==> config.mk <==
export PLATFORM = ihp-sg13g2
export DESIGN_NAME = line_fetch_ctrl
export DESIGN_NICKNAME = d
export VERILOG_FILES = /design/src/rtl/line_fetch_pkg.sv /design/src/rtl/line_beat_fifo.sv /design/src/rtl/line_fetch_ctrl.sv
export SDC_FILE = /design/constraint.sdc
export NUM_CORES = 1
export LEC_CHECK = 0
export CAP_MARGIN = 10
export CORE_MARGIN = 35
export CORE_UTILIZATION = 35
export DETAILED_ROUTE_END_ITERATION = 7
export DONT_BUFFER_PORTS = 1
export GPL_TIMING_DRIVEN = 1
export PLACE_DENSITY = 0.48
export SLEW_MARGIN = 15
export SYNTH_ARGS = -nofsm -noshare
export SYNTH_HDL_FRONTEND = slang
export SYNTH_SLANG_ARGS = --single-unit
==> constraint.sdc <==
create_clock -name clk -period 1.89 [get_ports clk]
set_clock_uncertainty 0.05 [all_clocks]
set_input_delay 0.4725 -clock clk [delete_from_list [all_inputs] [get_ports clk]]
set_output_delay 0.4725 -clock clk [all_outputs]
set_load 0.02 [all_outputs]
==> src/rtl/line_fetch_pkg.sv <==
// Shared types and constants for the line fill / write-back engine.
package line_fetch_pkg;

  typedef enum logic [2:0] {
    StIdle,
    StBusReq,
    StFill,
    StWb,
    StDone
  } fetch_state_t;

  localparam logic [1:0] FETCH_CMD_WB   = 2'b00;
  localparam logic [1:0] FETCH_CMD_FILL = 2'b01;

  localparam int unsigned WB_FIFO_DEPTH = 2;

endpackage

==> src/rtl/line_beat_fifo.sv <==
// Small synchronous FIFO carrying array read data towards the bus write channel.
module line_beat_fifo #(
  parameter int unsigned DataWidth = 32,
  parameter int unsigned Depth     = 2,
  localparam int unsigned AW       = (Depth > 1) ? $clog2(Depth) : 1,
  localparam int unsigned CW       = $clog2(Depth + 1)
) (
  input  logic                 clk,
  input  logic                 rst,
  input  logic                 push,
  input  logic [DataWidth-1:0] wdata,
  input  logic                 pop,
  output logic [DataWidth-1:0] rdata,
  output logic                 full,
  output logic                 empty,
  output logic [CW-1:0]        count
);

  logic [DataWidth-1:0] mem [Depth];
  logic [AW-1:0]        wptr, rptr;
  logic                 do_push, do_pop;

  assign do_push = push && !full;
  assign do_pop  = pop && !empty;

  always_ff @(posedge clk) begin
    if (rst) begin
      wptr  <= '0;
      rptr  <= '0;
      count <= '0;
    end else begin
      if (do_push) wptr <= (wptr == AW'(Depth - 1)) ? '0 : wptr + AW'(1);
      if (do_pop)  rptr <= (rptr == AW'(Depth - 1)) ? '0 : rptr + AW'(1);
      if (do_push && !do_pop) begin
        count <= count + CW'(1);
      end else if (do_pop && !do_push) begin
        count <= count - CW'(1);
      end
    end
  end

  always_ff @(posedge clk) begin
    if (do_push) mem[wptr] <= wdata;
  end

  assign rdata = mem[rptr];
  assign full  = (count == CW'(Depth));
  assign empty = (count == '0);

endmodule

==> src/rtl/line_fetch_ctrl.sv <==
// Line fill / write-back engine between the cache fetch port, data array and memory bus.
// Optional LINE_FETCH_ERR_CHK_EN adds the sticky err_ovf flag and illegal-command abort.
module line_fetch_ctrl
  import line_fetch_pkg::*;
#(
  parameter int unsigned addr_width = 32,
  parameter int unsigned list_depth = 4,
  parameter int unsigned data_width = 32,
  parameter int unsigned list_width = 32,
  localparam int unsigned TW        = $clog2(list_depth),
  localparam int unsigned WW        = $clog2(list_width)
) (
  input  logic                  clk,
  input  logic                  rst,
  input  logic                  fetch_req,
  output logic                  fetch_gnt,
  input  logic [1:0]            fetch_cmd,
  input  logic [TW-1:0]         fetch_tag,
  input  logic [addr_width-1:0] fetch_addr,
  output logic                  fetch_done,
  output logic                  arr_wen,
  output logic [TW+WW-1:0]      arr_waddr,
  output logic [data_width-1:0] arr_wdata,
  input  logic                  arr_wready,
  output logic                  arr_ren,
  output logic [TW+WW-1:0]      arr_raddr,
  input  logic                  arr_rready,
  input  logic [data_width-1:0] arr_rdata,
  input  logic                  arr_rdata_valid,
  output logic                  bus_req,
  output logic                  bus_we,
  output logic [addr_width-1:0] bus_addr,
  input  logic                  bus_gnt,
  output logic                  bus_wvalid,
  output logic [data_width-1:0] bus_wdata,
  output logic                  bus_wlast,
  input  logic                  bus_wready,
  input  logic                  bus_rvalid,
  input  logic [data_width-1:0] bus_rdata,
  input  logic                  bus_rlast
`ifdef LINE_FETCH_ERR_CHK_EN
  ,
  output logic                  err_ovf
`endif
);

  localparam logic [WW-1:0] LAST = WW'(list_width - 1);
  localparam int unsigned   FCW  = $clog2(WB_FIFO_DEPTH + 1);

  fetch_state_t          state;
  logic                  is_wb;
  logic [TW-1:0]         tag_ff;
  logic [addr_width-1:0] addr_ff;
  logic [WW-1:0]         wcnt, rcnt, bcnt;
  logic                  hold_valid;
  logic [data_width-1:0] hold_data;
  logic [1:0]            rd_outst;
  logic                  rd_all;

  logic                  fill_beat, hold_free, wr_acc, rd_acc, rd_ret;
  logic                  fifo_push, fifo_pop, fifo_empty;
  logic [data_width-1:0] fifo_rdata;
  logic [FCW-1:0]        fifo_count;
  logic                  unused_fifo_full;
  logic                  unused_rlast;

  // Burst length is fixed by list_width, so the last-beat flag carries no information.
  assign unused_rlast = bus_rlast;

  assign fill_beat = (state == StFill) && bus_rvalid;
  assign hold_free = !hold_valid || arr_wready;
  assign wr_acc    = hold_valid && arr_wready;
  assign rd_acc    = arr_ren && arr_rready;
  assign rd_ret    = arr_rdata_valid && (state == StWb) && (rd_outst != 2'd0);
  assign fifo_push = arr_rdata_valid && (state == StWb);
  assign fifo_pop  = bus_wvalid && bus_wready;

  assign fetch_gnt  = (state == StIdle);
  assign fetch_done = (state == StDone);
  assign bus_req    = (state == StBusReq);
  assign bus_we     = bus_req && is_wb;
  assign bus_addr   = bus_req ? addr_ff : '0;
  assign arr_wen    = hold_valid;
  assign arr_waddr  = {tag_ff, wcnt};
  assign arr_wdata  = hold_data;
  // Reads in flight plus buffered words never exceed the FIFO depth, so pushes never overflow.
  assign arr_ren    = (state == StWb) && !rd_all &&
                      ((int'(rd_outst) + int'(fifo_count)) < int'(WB_FIFO_DEPTH));
  assign arr_raddr  = {tag_ff, rcnt};
  assign bus_wvalid = !fifo_empty;
  assign bus_wdata  = bus_wvalid ? fifo_rdata : '0;
  assign bus_wlast  = bus_wvalid && (bcnt == LAST);

`ifdef LINE_FETCH_ERR_CHK_EN
  logic cmd_illegal;
  logic err_q;

  assign cmd_illegal = (fetch_cmd != FETCH_CMD_WB) && (fetch_cmd != FETCH_CMD_FILL);

  always_ff @(posedge clk) begin
    if (rst) begin
      err_q <= 1'b0;
    end else if ((fetch_gnt && fetch_req && cmd_illegal) ||
                 (bus_rvalid && !((state == StFill) && hold_free))) begin
      err_q <= 1'b1;
    end
  end

  assign err_ovf = err_q;
`endif

  always_ff @(posedge clk) begin
    if (rst) begin
      state      <= StIdle;
      is_wb      <= 1'b0;
      tag_ff     <= '0;
      addr_ff    <= '0;
      wcnt       <= '0;
      rcnt       <= '0;
      bcnt       <= '0;
      hold_valid <= 1'b0;
      hold_data  <= '0;
      rd_outst   <= '0;
      rd_all     <= 1'b0;
    end else begin
      if (fill_beat && hold_free) begin
        hold_valid <= 1'b1;
        hold_data  <= bus_rdata;
      end else if (wr_acc) begin
        hold_valid <= 1'b0;
      end
      if (wr_acc) wcnt <= wcnt + WW'(1);
      if (rd_acc) begin
        rcnt <= rcnt + WW'(1);
        if (rcnt == LAST) rd_all <= 1'b1;
      end
      case ({rd_acc, rd_ret})
        2'b10:   rd_outst <= rd_outst + 2'd1;
        2'b01:   rd_outst <= rd_outst - 2'd1;
        default: ;
      endcase
      if (fifo_pop) bcnt <= bcnt + WW'(1);

      unique case (state)
        StIdle: begin
          if (fetch_req) begin
            is_wb   <= (fetch_cmd == FETCH_CMD_WB);
            tag_ff  <= fetch_tag;
            addr_ff <= fetch_addr;
`ifdef LINE_FETCH_ERR_CHK_EN
            state   <= cmd_illegal ? StDone : StBusReq;
`else
            state   <= StBusReq;
`endif
          end
        end
        StBusReq: begin
          if (bus_gnt) begin
            state      <= is_wb ? StWb : StFill;
            wcnt       <= '0;
            rcnt       <= '0;
            bcnt       <= '0;
            rd_outst   <= '0;
            rd_all     <= 1'b0;
            hold_valid <= 1'b0;
          end
        end
        StFill:  if (wr_acc && (wcnt == LAST)) state <= StDone;
        StWb:    if (fifo_pop && (bcnt == LAST)) state <= StDone;
        StDone:  state <= StIdle;
        default: state <= StIdle;
      endcase
    end
  end

  line_beat_fifo #(
    .DataWidth(data_width),
    .Depth    (WB_FIFO_DEPTH)
  ) u_wb_fifo (
    .clk  (clk),
    .rst  (rst),
    .push (fifo_push),
    .wdata(arr_rdata),
    .pop  (fifo_pop),
    .rdata(fifo_rdata),
    .full (unused_fifo_full),
    .empty(fifo_empty),
    .count(fifo_count)
  );

endmodule

## Word-level counts from Yosys, hierarchy flattened

Memory sizes are Yosys's and may differ from the RTL's. A register that Yosys moved wholly into a read port is not among the register bits.
Index checks and enable logic that the tools add are counted.

- Equal/unequal tests: 14
- Add/subtract/negate cells: 10
- Reduce and logical (&&, ||, !) cells: 31
- Magnitude comparators: 1
- Mux-type cells: 36

Operators with widths:

| cell | count |
|---|---|
| 32-bit 2-to-1 mux | 2 |
| 5-bit 2-to-1 mux | 9 |
| 1-bit logical AND | 17 |
| 5-bit by 1-bit adder with 5-bit output (second input constant) | 3 |
| 5-bit equality test (second input constant) | 3 |
| 1-bit 2-to-1 mux | 15 |
| 3-bit 2-to-1 mux | 4 |
| 3-bit one-hot mux with 4 select lines | 1 |
| 2-bit 2-to-1 mux | 4 |
| 3-bit by 2-bit equality test with 1-bit output (second input constant) | 2 |
| 1-bit logical NOT | 6 |
| 2-bit by 1-bit inequality test with 1-bit output (second input constant) | 3 |
| 2-bit by 1-bit adder with 2-bit output (second input constant) | 2 |
| 2-bit equality test (second input constant) | 2 |
| 2-bit logical NOT | 2 |
| 2-bit one-hot mux with 2 select lines | 1 |
| 4-bit AND reduction | 1 |
| 2-bit nonzero test | 2 |
| 2-bit by 1-bit subtractor with 2-bit output (second input constant) | 2 |
| 2-bit by 2-bit adder with 3-bit output | 1 |
| 3-bit by 1-bit equality test with 1-bit output (second input constant) | 1 |
| 3-bit equality test (second input constant) | 1 |
| 3-bit logical NOT | 1 |
| 3-bit by 2-bit < comparator with 1-bit output (second input constant) | 1 |
| 5 further kinds | 6 |

- Register bits after elaboration: 93
- Input bits: 110
- Bits in writable memories: 64
- Word-level logic and storage cells: 107
- Memories kept: 1

Memory list:

| memory | depth | width | rd ports | clocked after Yosys merged registers in | write ports | line | source |
|---|---|---|---|---|---|---|---|
| u_wb_fifo.mem | 2 | 32 | 1 | 1 | 1 | line_beat_fifo.sv:19 | `logic [DataWidth-1:0] mem [Depth];` |

## Logic depth before layout (Yosys ltp)

Gate-level depths: netlist (run 1).

- Depth after elaboration: 8
- Gate-level depth with buffers: 8
- Depth with buffers taken out: 5

## Hierarchy

Synthesis (run 1) repeated with hierarchy kept, for this count alone.

- Cell total of the unflattened synthesis: 710
- Area, all modules: 13,530.0 sq um

Modules (own cells, without submodules):

| module | instances | area an instance (sq um) | cells each | seq. area each (sq um) |
|---|---|---|---|---|
| line_fetch_ctrl | 1 | 8,014.2 | 509 | 4,360.0 |
| line_beat_fifo | 1 | 5,515.8 | 201 | 3,380.2 |

## Worst setup path before layout (run 1)

No wires, ideal clock.

- Path kind: in2reg
- Start: in arr_rdata_valid
- End: mem u_wb_fifo.mem[0][0]
- Data arrival time: 1.338 ns
- Required time: 1.718 ns
- Cell stages on the path: 7
- Library setup time: 0.122 ns
- Setup slack: 0.380 ns
- Cell sequence: and2_1 buf_1 nand2_2 buf_8 nor3_2 buf_8 mux2_1

- Word-level cells in the longest chain between the ends: 4

RTL lines:

| element | line | source |
|---|---|---|
| from (decl) | line_fetch_ctrl.sv:29 | `input logic arr_rdata_valid,` |
| 1-bit logical AND | line_fetch_ctrl.sv:75 | `assign fifo_push = arr_rdata_valid && (state == StWb);` |
| 1-bit logical AND | line_beat_fifo.sv:23 | `assign do_push = push && !full;` |
| 1-bit 2-to-1 mux | line_beat_fifo.sv:43 | `if (do_push) mem[wptr] <= wdata;` |
| 1-bit 2-to-1 mux (implied by the code) | line_beat_fifo.sv:43 |  |
| to (decl) | line_beat_fifo.sv:19 |  |

Every way passes these cells.

## Worst setup path in the final report (run 1)

- Start: reg u_wb_fifo.count[0]
- End: out bus_wdata[22]

- Word-level cells in the longest chain between the ends: 2

RTL lines:

| element | line | source |
|---|---|---|
| from (decl) | line_beat_fifo.sv:16 | `output logic [CW-1:0] count` |
| from (signal assigned) | line_beat_fifo.sv:35 | `count <= count + CW'(1);` |
| from (signal assigned) | line_beat_fifo.sv:37 | `count <= count - CW'(1);` |
| 2-bit logical NOT | line_beat_fifo.sv:48 | `assign empty = (count == '0);` |
| 32-bit 2-to-1 mux | line_fetch_ctrl.sv:91 | `assign bus_wdata = bus_wvalid ? fifo_rdata : '0;` |
| to (decl) | line_fetch_ctrl.sv:35 | `output logic [data_width-1:0] bus_wdata,` |

Every way passes these cells.

==> results of run 1 <==
==> how the worst max path moves through the flow <==
stage | startpoint | to | slack [ns] | cells after the start
6_report | u_wb_fifo.count[0] | bus_wdata[22] | 0.1 | 4
5_1_grt | u_wb_fifo.count[0] | bus_wdata[22] | -0.02 | 4
4_1_cts | register | bus_wdata[27] | 0.01 | 4
3_5_place_dp | state[1] | addr_ff[29] | 0.22 | 8
3_3_place_gp | arr_rdata_valid | u_wb_fifo.mem[1][13] | 0.28 | 6
2_1_floorplan | arr_rdata_valid | u_wb_fifo.mem[0][0] | 0.38 | 7
==> power groups by stage <==
stage | Clock [mW] | Combinational [mW] | Sequential [mW]
2_1_floorplan | 0 | 0.937 | 5.52
3_3_place_gp | 0 | 1.10 | 5.60
3_5_place_dp | 0 | 1.13 | 5.62
4_1_cts | 3.72 | 1.15 | 5.58
5_1_grt | 3.88 | 1.32 | 5.62
6_report | 3.64 | 1.18 | 5.57
==> registers in the layout, indices dropped and copies added (netlist names), 2 cells and up, named ones only <==
signal	count
rd_outst	2
wcnt	5
tag_ff	2
rcnt	5
u_wb_fifo.count	2
arr_wdata	32
bcnt	5
state	3
u_wb_fifo.mem	64
addr_ff	32
==> routing by layer <==
| layer | part of all wire | routed length, um | up-vias |
|---|---|---|---|
| Metal1 | - | - | 2854 |
| Metal2 | 0.50 | 15900 | 2462 |
| Metal3 | 0.49 | 15600 | 35 |
| Metal4 | 0.0038 | 121 | 0 |
| Metal5 | 0 | 0 | - |
==> worst max-delay path: cells and delay by family, from the launching register on <==
kind                   cells  cell delay (ns)
buffers and inverters      2             0.24
flip-flops                 1             0.26
AND/OR/NAND/NOR            1             0.13
AO/OA/AOI/OAI              1             0.27
==> per-stage QoR <==
step                TNS (ns)  total power [mW]  cells  hold WS [ns]
floorplan                  0              6.46    902         0.216
global placement           0              6.70    906         0.233
detailed placement         0              6.75    907         0.237
CTS                        0              10.5    958         0.111
global route         -0.0579              10.8    959        0.0927
finish                     0              10.4    959         0.111
==> logic make-up after synthesis <==
group / count (synthesis) / synth area share
AO/OA/AOI/OAI: 122 / 0.0837
XOR/XNOR: 14 / 0.0150
buffers and inverters: 74 / 0.0533
flip-flops: 158 / 0.570
multiplexers: 66 / 0.0887
other: 1 / 0.000534
AND/OR/NAND/NOR: 310 / 0.189
==> layout make-up <==
class | instances | area (sq um) | area share
Multi-Input combinational cell | 512 | 5240 | 0.321
Sequential cell | 158 | 7740 | 0.474
Inverter | 16 | 87.1 | 0.00533
Timing Repair Buffer | 64 | 601 | 0.0368
Clock inverter | 2 | 10.9 | 0.000667
Clock buffer | 49 | 1500 | 0.0921
Tie cell | 158 | 1150 | 0.0702
==> cell usage in the layout, fill, tap and decap left out, types with 4 or more instances in the layout <==
cell type / Yosys / layout
a21o_1: 5 / 5
a21oi_1: 109 / 92
a21oi_2: 0 / 17
and2_1: 37 / 25
and2_2: 0 / 12
buf_1: 38 / 46
buf_16: 2 / 16
buf_2: 10 / 9
buf_8: 7 / 39
dfrbpq_1: 158 / 157
inv_1: 16 / 18
mux2_1: 62 / 62
mux2_2: 4 / 4
nand2_1: 175 / 175
nand2b_1: 35 / 35
nand3_1: 6 / 6
nand4_1: 6 / 6
nor2_1: 21 / 19
nor3_1: 9 / 8
o21ai_1: 5 / 5
or3_1: 5 / 5
tiehi: 1 / 158
xnor2_1: 8 / 8
xor2_1: 6 / 6
==> repair_timing <==
item,4_1_cts,5_1_grt
hold endpoints to repair,0,0
setup buffers,0,1
resized for setup,12,24
endpoints found under the setup margin,12,44
hold buffers,0,0
==> results.md, run 1 <==
- Status: complete, but fails checks
- Violated checks: max-fanout violations
- Detail Placement HPWL: about 26 mm
- Routability cong.: around 0.57
- Register area share after synthesis: 0.570
- Worst min path class: input pin to register
- Pins over their fanout limit: 1
- Metal2 Use GR: 0.130
- Full die area: a little over 70,000 sq um
- Main synth FF type: dfrbpq_1
- Fmax: 0.559 GHz
- Leading area contributor after synthesis: dfrbpq_1
- GR Layer Usage Metal4: 0
- Antenna violations before repair: 0
- Type of destination of the critical path: output pin
- Drt wl/cell: 33.0 um
- Die height: ~270 um
- Design Area, Final: 16,300 sq um
- Final ANT Viol Nets: 0
- Clock Power Share: 0.350
- Cells after synthesis: about 750
- Switching part of the total power: 0.196
- Clock slew seen by the registers of the worst setup and hold paths: around 0.030 ns
- Final Critical Period: 1.79 ns
- Pin count of the biggest net entering global routing: 77
- Slew margin rel.: 0.812
- First-pass GRT wire length: 45.9 mm
- Initial Utilization: 0.358
- Pre-CTS WS: 0.217 ns
- Nets: 1,069
- CP max stage cell: a21oi_1
- Final Cycle Share: 0.947
- Yosys reg bits: 158
- Vias per cell: approximately 5.6
- Combinational Power Share: 0.113
- Final WS setup: roughly 0.10 ns
- DRC: 0
- Worst flop-to-flop path endpoint: addr_ff[29]
- CP arrival: between 1 and 1.5 ns
- Cell Int Power: roughly 8.4 mW
- Flop pwr share: 0.536
- Crit-path cells: nor2_2 -> buf_8 -> buf_1 -> a21oi_1
- GRT overflow: 0
- R2r setup slk: around 0.23 ns
- Hold path start: rst
- Final setup fails: 0
- R2r startpoint: state[1]
- Number of DRC markers in iteration 0: around 200
- Filler cells: ~2,300
- WHS Path Cells: 1
- Mapped Area: between 10,000 and 15,000 sq um
- Netlist cell types: 36
- Final WL: between 30 and 40 mm
- Drt pass-1 iters: 4
- H-tree lvl count: 5
- Number of global-route vias before repair: around 5,700
- Die width: approximately 270 um
- Worst Tran Pin Value: roughly 0.47 ns
- WHS Endpoint: is_wb
- Share of layout cells above drive strength 1: 0.116
- Largest stage delay, worst path: between 0.2 and 0.3 ns
- Maximum vdd drop: roughly 11 mV
- CTS max path bufs: 3
- Core box area: 37,900 sq um
- Num rows: 51
- Mean Syn Cell Area: 18.2 sq um
- Port Buffers: 0
- Worst skew pair latency: ~0.37 ns
- Utilization after layout: 0.431
- Crit path kind: register to output pin
- Yosys top cell area share: 0.570
- CTS tree: built
- Yosys warnings: 1
- Hold Fails Final Rpt: 0
- Most frequent cell after synthesis: nand2_1
- Reg2Reg Depth: 8
- Power per cell area: approximately 640 nW/um^2
- N_taps: 0
- TritonCTS buffer count: slightly below 50
- Synth area leaders: dfrbpq_1 57%, nand2_1 9.3%, mux2_1 8.3%
- NetSw: 2.04 mW
- Antenna diodes: 0
- RSZ-0062 raised after global routing: true
- CP startpoint kind: register
- Clk root buf: buf_8
- Lkg Pwr: approximately 1400 nW
- Max-cap violations: 0
- IO Pins: 228
- Layout area overhead: 20.2%
- Busiest grt layer: Metal2
- Routed via count: 5,351
- GR Util Metal3: 0.103
- Clock Sinks: about 160
- Synth top cells by count: 175 x nand2_1, 158 x dfrbpq_1, 109 x a21oi_1
- Cell area after placement: about 15,000 sq um
- Max-slew violation count: 0
- Worst Path Max Fanout: 7
- GRT Total Usage: 0.0578
- CP required: approximately 1.4 ns
Power figures use the tool's default switching activity.
==> run 2, diff against run 1 <==
Settings changed: ABC_CLOCK_PERIOD_IN_PS set to 1890, RECOVER_POWER set to 50.
==> results.md, run 2 (synthesis gave the netlist of run 1 again) <==
- Status: complete, but fails checks
- Violated checks: max-fanout violations
- Clk root buf: buf_8
- Pins over their fanout limit: 1
- Die height: between 200 and 300 um
- Nets: 1,069
- Worst min path class: input pin to register
- Type of destination of the critical path: output pin
- Utilization after layout: 0.429
- Layout area overhead: 19.7%
- Worst Tran Pin Value: 0.475 ns
- IO Pins: 228
- Num rows: just over 50
- Clock Sinks: ~160
- Initial Utilization: 0.358
- Routed via count: ~5,400
- Pre-CTS WS: between 0.2 and 0.25 ns
- Crit-path cells: nor2_2 -> buf_8 -> buf_1 -> a21oi_1
- Routability cong.: 0.568
- Biggest register: u_wb_fifo.mem
- Final Critical Period: approximately 1.8 ns
- CP required: around 1.4 ns
- Final Cycle Share: 0.947
- Slew margin rel.: 0.810
- CTS tree: built
- CP delay by family, top: compound AO/OA/AOI/OAI gates
- Port Buffers: 0
- RSZ-0062 raised after global routing: true
- First-pass GRT wire length: approximately 46 mm
- CTS max path bufs: 3
- Fin Setup TNS: 0 ns
- Pwr Total: around 10 mW
- Lkg Pwr: ~1400 nW
- TritonCTS buffer count: 49
- Most frequent cells in the layout: 176 x nand2_1, 158 x tiehi, 157 x dfrbpq_1
- Drt pass-1 iters: 4
- Worst Path Max Fanout: 7
- Number of DRC markers in iteration 0: 199
- CTS Hold Buffers Added: 0
- Fmax: 0.559 GHz
- Commonest non-fill, non-tap cell in the layout: nand2_1
- Core box area: about 38,000 sq um
- Max reg flops: between 60 and 70
- Share of layout cells above drive strength 1: 0.106
- Full die area: around 71,000 sq um
- N_taps: 0
- Pin count of the biggest net entering global routing: 77
- Final WL: between 30 and 40 mm
- DRC: 0
- CP max stage cell: a21oi_1
- Max-cap violations: 0
- CP arrival: 1.27 ns
- Final WS setup: a little over 0.1 ns
- Maximum vdd drop: 10.9 mV
- Vias per cell: ~5.6
- GRT overflow: 0
- Number of global-route vias before repair: 5,740
- Antenna violations before repair: 0
- Die width: 267 um
- Final setup fails: 0
- CP startpoint kind: register
- H-tree lvl count: 5
- Worst skew pair latency: approximately 0.37 ns
- Antenna diodes: 0
- Crit path kind: register to output pin
- Detail Placement HPWL: 25.8 mm
- Power per cell area: 639 nW/um^2
- Clock slew seen by the registers of the worst setup and hold paths: 0.03 ns
- GRT Total Usage: 0.0578
- Critical path buffers and inverters: 2
- Largest stage delay, worst path: between 0.2 and 0.3 ns
- Final ANT Viol Nets: 0
- Hold slack: 0.111 ns
- Hold Fails Final Rpt: 0
- Drt wl/cell: between 30 and 40 um
- Max-slew violation count: 0
[run 2: stage by stage]
| stage | area, sq um | instances |
|---|---|---|
| after floorplan | 14700 | 902 |
| after global placement | 14700 | 906 |
| after detailed placement | 14700 | 907 |
| after CTS | 16200 | 958 |
| after global routing | 16300 | 959 |
| final | 16300 | 959 |
[run 2: path summary, 6_finish.rpt]
| kind | start | endpoint | cells after the start | slack [ns] |
|---|---|---|---|---|
| max | u_wb_fifo.count[0] | bus_wdata[22] | 4 | 0.10 |
| min | rst | is_wb | 1 | 0.11 |
| max reg2reg | state[1] | u_wb_fifo.mem[0][8] | 6 | 0.18 |
| min reg2reg | addr_ff[9] | addr_ff[9] | 2 | 0.24 |
[run 2: metal layers]
metal,track usage,wire [um]
Metal4,0,239
Metal2,0.130,15800
Metal5,0,0
Metal3,0.103,15700
[run 2: power breakdown]
part           internal, mW  switching [mW]
Clock                  2.51            1.13
Combinational         0.513           0.661
Sequential             5.33           0.249
[run 2: timing repair]
action,in CTS,in global routing
gates resized for setup,12,24
endpoints found under the setup margin,12,44
setup buffers,0,1
gates cloned,0,0
[run 2: area by class of cell]
cell class | count | area [sq um]
Sequential cell | 158 | 7740
Fill cell | 2286 | 21700
Inverter | 16 | 87.1
Clock buffer | 49 | 1500
Clock inverter | 2 | 10.9
Multi-Input combinational cell | 512 | 5210
Tie cell | 158 | 1150
Timing Repair Buffer | 64 | 562
